**src/rtl/debounce_bank.sv**
```systemverilog
// debounce_bank: multi-channel switch/button debouncer.
//
// Each channel passes its raw level through a SYNC_STAGES flop synchroniser,
// then requires DEBOUNCE_CNT consecutive cycles of disagreement with CLEAN
// before CLEAN takes the new level. Press and release are qualified the same
// way. Any single cycle of agreement restarts qualification from zero.
//
// Ports:
//   CLK    - system clock, all state on rising edge
//   RST    - asynchronous active-high reset
//   RAW    - raw asynchronous switch levels, one bit per channel
//   CLEAN  - debounced level per channel (registered)
//   RISE   - one-cycle pulse on the edge CLEAN goes 0->1
//   FALL   - one-cycle pulse on the edge CLEAN goes 1->0
//   BOUNCE - 1 while the synchronised input differs from CLEAN; 0 on the
//            edge CLEAN updates
module debounce_bank #(
   parameter int CHANNELS     = 4,
   parameter int DEBOUNCE_CNT = 1000000,
   parameter int CNT_W        = 20,
   parameter int SYNC_STAGES  = 2,
   parameter int RESET_LEVEL  = 0
) (
   input  logic                CLK,
   input  logic                RST,
   input  logic [CHANNELS-1:0] RAW,
   output logic [CHANNELS-1:0] CLEAN,
   output logic [CHANNELS-1:0] RISE,
   output logic [CHANNELS-1:0] FALL,
   output logic [CHANNELS-1:0] BOUNCE
);

   generate
      if (CHANNELS < 1) begin : g_err_channels
         $error("debounce_bank: CHANNELS must be >= 1");
      end
      if (DEBOUNCE_CNT < 1) begin : g_err_cnt
         $error("debounce_bank: DEBOUNCE_CNT must be >= 1");
      end
      if (SYNC_STAGES < 2) begin : g_err_sync
         $error("debounce_bank: SYNC_STAGES must be >= 2");
      end
      if ((CNT_W < 1) || (CNT_W > 62) ||
          ((longint'(1) << CNT_W) < longint'(DEBOUNCE_CNT))) begin : g_err_cntw
         $error("debounce_bank: CNT_W too small for DEBOUNCE_CNT");
      end
      if ((RESET_LEVEL != 0) && (RESET_LEVEL != 1)) begin : g_err_rstlvl
         $error("debounce_bank: RESET_LEVEL must be 0 or 1");
      end
   endgenerate

   localparam logic             RST_LVL = (RESET_LEVEL != 0);
   localparam logic [CNT_W-1:0] CNT_MAX = CNT_W'(DEBOUNCE_CNT - 1);

   logic [CHANNELS-1:0] sync_q [SYNC_STAGES];
   logic [CHANNELS-1:0] sync_w;

   logic [CNT_W-1:0]    cnt_q [CHANNELS];
   logic [CNT_W-1:0]    cnt_d [CHANNELS];
   logic [CHANNELS-1:0] clean_q,  clean_d;
   logic [CHANNELS-1:0] rise_q,   rise_d;
   logic [CHANNELS-1:0] fall_q,   fall_d;
   logic [CHANNELS-1:0] bounce_q, bounce_d;

   // Synchroniser chains, all channels side by side per stage.
   always_ff @(posedge CLK or posedge RST) begin
      if (RST) begin
         for (int unsigned s = 0; s < SYNC_STAGES; s++) begin
            sync_q[s] <= {CHANNELS{RST_LVL}};
         end
      end else begin
         sync_q[0] <= RAW;
         for (int unsigned s = 1; s < SYNC_STAGES; s++) begin
            sync_q[s] <= sync_q[s-1];
         end
      end
   end

   assign sync_w = sync_q[SYNC_STAGES-1];

   // Qualification: the counter only advances while sync disagrees with
   // CLEAN; the edge that would reach DEBOUNCE_CNT commits the new level
   // instead, so the counter never leaves 0..DEBOUNCE_CNT-1.
   always_comb begin
      cnt_d    = cnt_q;
      clean_d  = clean_q;
      rise_d   = '0;
      fall_d   = '0;
      bounce_d = '0;
      for (int unsigned i = 0; i < CHANNELS; i++) begin
         if (sync_w[i] == clean_q[i]) begin
            cnt_d[i] = '0;
         end else if (cnt_q[i] == CNT_MAX) begin
            cnt_d[i]   = '0;
            clean_d[i] = sync_w[i];
            rise_d[i]  = sync_w[i];
            fall_d[i]  = ~sync_w[i];
         end else begin
            cnt_d[i]    = cnt_q[i] + 1'b1;
            bounce_d[i] = 1'b1;
         end
      end
   end

   always_ff @(posedge CLK or posedge RST) begin
      if (RST) begin
         for (int unsigned i = 0; i < CHANNELS; i++) begin
            cnt_q[i] <= '0;
         end
         clean_q  <= {CHANNELS{RST_LVL}};
         rise_q   <= '0;
         fall_q   <= '0;
         bounce_q <= '0;
      end else begin
         cnt_q    <= cnt_d;
         clean_q  <= clean_d;
         rise_q   <= rise_d;
         fall_q   <= fall_d;
         bounce_q <= bounce_d;
      end
   end

   assign CLEAN  = clean_q;
   assign RISE   = rise_q;
   assign FALL   = fall_q;
   assign BOUNCE = bounce_q;

endmodule

```
**config.mk**
```make
export PLATFORM = asap7
export DESIGN_NAME = debounce_bank
export DESIGN_NICKNAME = d
export VERILOG_FILES = /design/src/rtl/debounce_bank.sv
export SDC_FILE = /design/constraint.sdc
export NUM_CORES = 1
export LEC_CHECK = 0
export BUFFER_PORTS_ARGS = -buffer_cell BUFx3_ASAP7_75t_R
export CORE_MARGIN = 1
export CORE_UTILIZATION = 40
export CORNER = BC
export CTS_CLUSTER_SIZE = 8
export DETAILED_ROUTE_END_ITERATION = 8
export PLACE_DENSITY_LB_ADDON = 0.3
export SYNTH_ARGS = -nofsm -noshare
export SYNTH_HDL_FRONTEND = slang
export SYNTH_SLANG_ARGS = --single-unit
```
**constraint.sdc**
```tcl
# times in ps, capacitances in fF
create_clock -name CLK -period 660 [get_ports CLK]
set_clock_uncertainty 15 [all_clocks]
set_input_delay 66 -clock CLK [delete_from_list [all_inputs] [get_ports CLK]]
set_output_delay 66 -clock CLK [all_outputs]
set_load 1 [all_outputs]
```
==> flow_summary.json, run 1 <==
{
  "status": "finished clean",
  "crit_path_top_delay_cell": "DFFASRHQNx1",
  "synth_sequential_area_ratio_pct": 55.5,
  "power_report.internal_total_uw": 198,
  "worstSkewPairLatency_ps": 50,
  "drive_above_1_share_pct": 19.7,
  "cp-start-kind": "register",
  "comb_power_share_pct": 8.1,
  "port_buffers": 21,
  "critical_path_peak_fanout": 10,
  "share_clk_of_total_power_pct": 42.3,
  "swShare_pct": 32.6,
  "vias": 4364,
  "m4WireLength_um": 61,
  "worstReg2RegStart": "cnt_q[40]",
  "initial_utilization_pct": 40.4,
  "r2r_cells": 5,
  "slew_headroom_pct": 49.2,
  "total_switching_power_uw": 95.9,
  "drtPass1Iterations": 3,
  "timing.reg2reg.setup_slack_ps": 398,
  "worst_hold_path_cell_count": 2,
  "gpl.final_weighted_congestion": 0.520,
  "routed_via_density": 6.36,
  "placed_cells_incl_taps": 666,
  "postRouteWirelength_um": 1100,
  "cp.buffers_inverters": 0,
  "cts-root-buf": "BUFx4",
  "actual_slew_at_the_worst_max_slew_pin_ps": 162,
  "clock_path_buffers": 2,
  "fmaxAchievable_mhz": 3820,
  "filler_cell_count": 873,
  "first_iter_violations": 133,
  "report.final.slew_viol_count": 0,
  "seqCellArea_um2": 39.4,
  "floorplan_die_area_um2": 235,
  "layout_common_cells": "DFFASRHQNx1 (104), TIEHIx1 (104), AND3x1 (66)",
  "terminating_pin_of_the_worst_hold_path": "sync_q[4]",
  "final_nets": 589,
  "worst_slack_ps": 398,
  "dieWidth_um": 15.3,
  "cts-htree-levels": 3,
  "crit_arrival_ps": 284,
  "grt_usage_pct": 6.15,
  "finalWorstPathRequiredPeriod_ps": 262,
  "cts.clk_slew.worst_paths_ps": 22,
  "min_period_over_period_pct": 39.7,
  "max_cap_viol_count": 0,
  "p_leak_uw": 0.0349,
  "wl_per_cell_um": 1.60,
  "design.portCount": 22,
  "wl_m2_um": 433,
  "use_m3_pct": 12.7,
  "cellPowerDensity_nw_per_um2": 3610,
  "die_y_um": 15.3,
  "worstHoldStart": "RAW[0]",
  "chain_of_cells_forming_the_critical_path": "OR4x2, OR3x1, OR5x1, XOR2x2, AND2x2",
  "timing.critical_path.required_ps": 682,
  "post-place-ws_ps": 402,
  "tritoncts.num_buffers": 9,
  "worstHoldPathType": "in -> reg",
  "cts_tree": "done",
  "ant_nets": 0,
  "busiest_layer": "M2",
  "grt_pass1_wl_um": 1880,
  "grt_pass1_vias": 4140,
  "critPathKind": "reg -> reg",
  "grt_setup_unrepaired": "false",
  "globalRoutem4Util_pct": 2.10,
  "timing.rr.end": "cnt_q[57]",
  "std_cell_rows": 49,
  "hold_violations": 0,
  "vdd_drop_max_uv": 1310,
  "finalSetupTns_ps": 0,
  "synthesis.yosys.warnings": 1,
  "antenna_cells_inserted": 0,
  "area.growth.synth_to_final_pct": 14.6,
  "crit_path_max_incr_delay_ps": 59,
  "worstSetupEndpointType": "register",
  "critPathTopFamily": "simple AND/OR/NAND/NOR gates",
  "timing.final.setup_violations": 0,
  "gr-total-overflow": 0,
  "netlist_area_um2": 71.0,
  "clock_sink_total": 104,
  "synth-seq-cells": 104,
  "pwr-share-seq_pct": 49.6,
  "synth.lib_cells_used.distinct": 30,
  "finish.cell_count_without_fillers": 686,
  "multi_input_comb_area_um2": 28.5,
  "place_hpwl_um": 766,
  "grtUsagem2_pct": 13.6,
  "wl_m3_um": 582,
  "synth_cells": 451,
  "count_of_unresolved_drc_violations_after_routing": 0,
  "maximum_number_of_pins_on_one_net_before_global_route_repair": 64,
  "placeableCoreArea_um2": 176,
  "syn_avg_cell_area_um2": 0.157
}
## how the worst max path moves through the flow
| stage | startpoint | end | slack [ps] | depth (start not counted) |
|---|---|---|---|---|
| finish | cnt_q[40] | cnt_q[57] | 398 | 5 |
| global route | cnt_q[40] | cnt_q[57] | 393 | 5 |
| global placement | cnt_q[40] | cnt_q[57] | 406 | 5 |
| CTS | cnt_q[40] | cnt_q[57] | 399 | 5 |
| floorplan | RST | BOUNCE[0] | 388 | 1 |
| detailed placement | cnt_q[40] | cnt_q[57] | 402 | 5 |
## cells by family after synthesis
logic type	Yosys count	synth area share (%)
buffers and inverters	59	4.21
DFF	104	55.5
other	1	0.0616
xor gates and xnor gates	22	5.01
AOI/OAI and AO/OA	26	4.19
and+or+nand+nor	239	31.0
## per-layer routing
layer | vias up | part of all wire [%]
M2 | 2504 | 39
M5 | 0 | 2.0
M7 | - | 0
M6 | 0 | 0
M3 | 153 | 53
M1 | 1683 | -
M4 | 24 | 5.5
## Yosys cell counts (all sizes together)
library cell	count	area [µm²]
DFFASRHQN	104	39.4
XOR2	15	2.41
AND5	5	0.583
OR5	8	0.933
XNOR2	7	1.15
AND3	66	5.77
AOI21	1	0.117
AND4	11	1.12
TIEHI	1	0.0437
OR4	18	1.87
OR2	17	1.52
AO32	1	0.117
NOR2	10	0.933
NAND2	47	4.11
OA211	3	0.350
BUF	8	0.758
OAI21	17	1.98
OA21	4	0.408
AND2	22	1.98
INV	51	2.23
OR3	35	3.18
## final cells by class
cell class | count | area share [%]
Sequential cell | 104 | 48.4
Multi-Input combinational cell | 287 | 35.1
Tie cell | 104 | 5.59
Tap cell | 98 | 3.51
Inverter | 51 | 2.76
Timing Repair Buffer | 26 | 2.72
Clock buffer | 14 | 1.70
Clock inverter | 2 | 0.215
## power by group through the flow
| stage | sequential (µW) | combinational, µW | clock, µW |
|---|---|---|---|
| after floorplan | 150 | 19.8 | 0 |
| after global placement | 150 | 23.0 | 0 |
| after detailed placement | 151 | 23.2 | 0 |
| after CTS | 146 | 23.7 | 128 |
| after global routing | 146 | 25.5 | 134 |
| final | 146 | 23.7 | 125 |
## registers in the layout, summed over array words and instances, names as in the netlist
register  flops
CLEAN         4
FALL          4
cnt_q        80
RISE          4
sync_q        4
sync_w        4
BOUNCE        4
## per-stage QoR
step | power, µW | cell area (µm²) | hold slack (ps) | utilization (%)
2_1_floorplan | 170 | 75.5 | 15.8 | -
3_3_place_gp | 173 | 79.5 | 16.0 | 45.3
3_5_place_dp | 174 | 79.5 | 16.2 | 45.3
4_1_cts | 297 | 81.4 | 7.54 | 46.3
5_1_grt | 306 | 81.4 | 5.21 | 46.3
6_report | 294 | 81.4 | 8.65 | 46.3
## repair_timing
| item | 4_1_cts | 5_1_grt |
|---|---|---|
| setup buffers | 0 | 0 |
| endpoints found under the hold margin | 4 | 0 |
| hold buffers | 4 | 0 |
| gates resized for setup | 0 | 0 |
Power figures use the tool's default switching activity.
==> inputs of run 2 (changes only) <==
==> constraint.sdc (replaced) <==
# times in ps, capacitances in fF
create_clock -name CLK -period 215 [get_ports CLK]
set_clock_uncertainty 15 [all_clocks]
set_input_delay 21.5 -clock CLK [delete_from_list [all_inputs] [get_ports CLK]]
set_output_delay 21.5 -clock CLK [all_outputs]
set_load 1 [all_outputs]
==> run 2 against run 1 <==
Compared with the run above:
- clock power grew to 3.3 times the previous value
- power grew to 3.2 times the previous value
- via count is 7.4% higher
- register-to-register slack worse by 400 ps
- design area is 9.5% higher
- die area stayed put
- combinational power grew to 4.3 times the previous value
- sequential share of layout area is 4.2 points lower
- sequential cell count stayed put
- utilization is 4.4 points higher
- hold slack better by 0.95 ps
- sequential power grew to 3.0 times the previous value
- highest routed layer unchanged
==> flow_summary.json, run 2 (synthesis results as in run 1) <==
{
  "antenna_cells_inserted": 0,
  "fmaxAchievable_mhz": 4650,
  "worst_slack_ps": 0.108,
  "worstSkewPairLatency_ps": 51,
  "gpl.final_weighted_congestion": 0.545,
  "post-place-ws_ps": 0.357,
  "std_cell_rows": 49,
  "p_leak_uw": 0.0454,
  "timing.final.setup_violations": 0,
  "dieWidth_um": 15.3,
  "cts-htree-levels": 3,
  "grt_setup_unrepaired": "true",
  "port_buffers": 21,
  "cts_tree": "done",
  "postLayoutCoreUtil_pct": 50.7,
  "actual_slew_at_the_worst_max_slew_pin_ps": 63.6,
  "status": "finished clean",
  "report.final.slew_viol_count": 0,
  "cts.clk_slew.worst_paths_ps": 24,
  "count_of_unresolved_drc_violations_after_routing": 0,
  "cellPowerDensity_nw_per_um2": 10700,
  "filler_cell_count": 940,
  "flip_flop_count_of_the_largest_register_after_layout": 80,
  "placeableCoreArea_um2": 176,
  "r2r_cells": 5,
  "finalWorstPathRequiredPeriod_ps": 215,
  "worstHoldPathType": "in -> async",
  "place_hpwl_um": 846,
  "initial_utilization_pct": 40.4,
  "max_cap_viol_count": 0,
  "design_power_total_uw": 954,
  "timing.critical_path.required_ps": 237,
  "floorplan_die_area_um2": 235,
  "cp-start-kind": "register",
  "tritoncts.num_buffers": 9,
  "postRouteWirelength_um": 1170,
  "die_y_um": 15.3,
  "postPlaceCellArea_um2": 85.2,
  "critPathKind": "reg -> reg",
  "drive_above_1_share_pct": 30.6,
  "vdd_drop_max_uv": 4040,
  "grt_pass1_vias": 4610,
  "final_cell_area_um2": 89.2,
  "final_nets": 675,
  "critical_path_peak_fanout": 4,
  "worstSetupEndpointType": "register",
  "routed_via_density": 6.08,
  "grt_usage_pct": 6.54,
  "ant_nets": 0,
  "gr-total-overflow": 0,
  "cts-root-buf": "BUFx4",
  "vias": 4688,
  "clock_path_buffers": 2,
  "placed_cells_incl_taps": 728,
  "layout_common_cells": "DFFASRHQNx1 (104), TIEHIx1 (104), BUFx3 (85)",
  "drtPass1Iterations": 3,
  "clock_sink_total": 104,
  "first_iter_violations": 110,
  "area.growth.synth_to_final_pct": 25.6,
  "min_period_over_period_pct": 99.9,
  "finish.cell_count_without_fillers": 771,
  "maximum_number_of_pins_on_one_net_before_global_route_repair": 46,
  "grt_pass1_wl_um": 2020,
  "wl_per_cell_um": 1.51,
  "hold_violations": 0,
  "design.portCount": 22,
  "slew_headroom_pct": 80.1,
  "regMostFlops": "cnt_q",
  "crit_arrival_ps": 237
}
## run 2: cell count changes in the layout (fill, tap and decap cells not counted), moves of 2 or more
cell	before	now
BUFx2	8	25
BUFx3	22	85
BUFx6f	0	3
INVx5	0	2
OR3x1	31	27
OR3x2	2	6
## run 2: what timing repair did
| action | in CTS | in global routing |
|---|---|---|
| hold buffers | 24 | 0 |
| setup endpoints to repair | 4 | 10 |
| pin swaps | 1 | 4 |
| endpoints found under the hold margin | 23 | 0 |
| resized for setup | 1 | 2 |
| setup buffers | 1 | 3 |
## run 2: critical path: stages (launching register included)
cell         delay, ps
DFFASRHQNx1         45
OR4x1               33
OR3x2               31
OR5x1               36
XOR2x2              27
AND2x2              14
## run 2: routing by layer
layer  up-vias  GRT usage [%]  wire (µm)
M1        1852              -          -
M2        2645           14.4        455
M3         171           13.8        620
M4          20           2.29         75
M5           0           1.51         17
M6           0              0          0
M7           -              0          0
## run 2: power breakdown
group | internal (µW) | switching [µW]
combinational | 41.7 | 61.0
sequential | 434 | 6.78
clock | 169 | 241
total | 645 | 309
## run 2: cell type report
class	count	area [µm²]	area share [%]
Clock buffer	12	1.40	1.57
Tie cell	104	4.55	5.10
Inverter	51	2.25	2.52
Sequential cell	104	39.4	44.2
Multi-Input combinational cell	287	28.8	32.3
Tap cell	98	2.86	3.21
Timing Repair Buffer	112	9.62	10.8
Clock inverter	3	0.292	0.327
## run 2: stage by stage
step	setup TNS (ps)	hold WS (ps)
6_report	0	9.60
5_1_grt	-6.90	7.66
4_1_cts	-0.0324	7.46
3_5_place_dp	0	6.73
3_3_place_gp	0	6.72
2_1_floorplan	-80.7	-3.47
## run 2: path summary, 6_finish.rpt
| path | endpoint | from | slack, ps |
|---|---|---|---|
| max in group asynchronous | cnt_q[15] | RST | 145 |
| min in group CLK | sync_q[4] | RAW[0] | 10 |
| max | cnt_q[57] | cnt_q[47] | 0.1 |
| min reg2reg | sync_w[1] | sync_q[5] | 17 |
| min | cnt_q[77] | RST | 10 |
| max reg2reg | cnt_q[57] | cnt_q[47] | 0.1 |
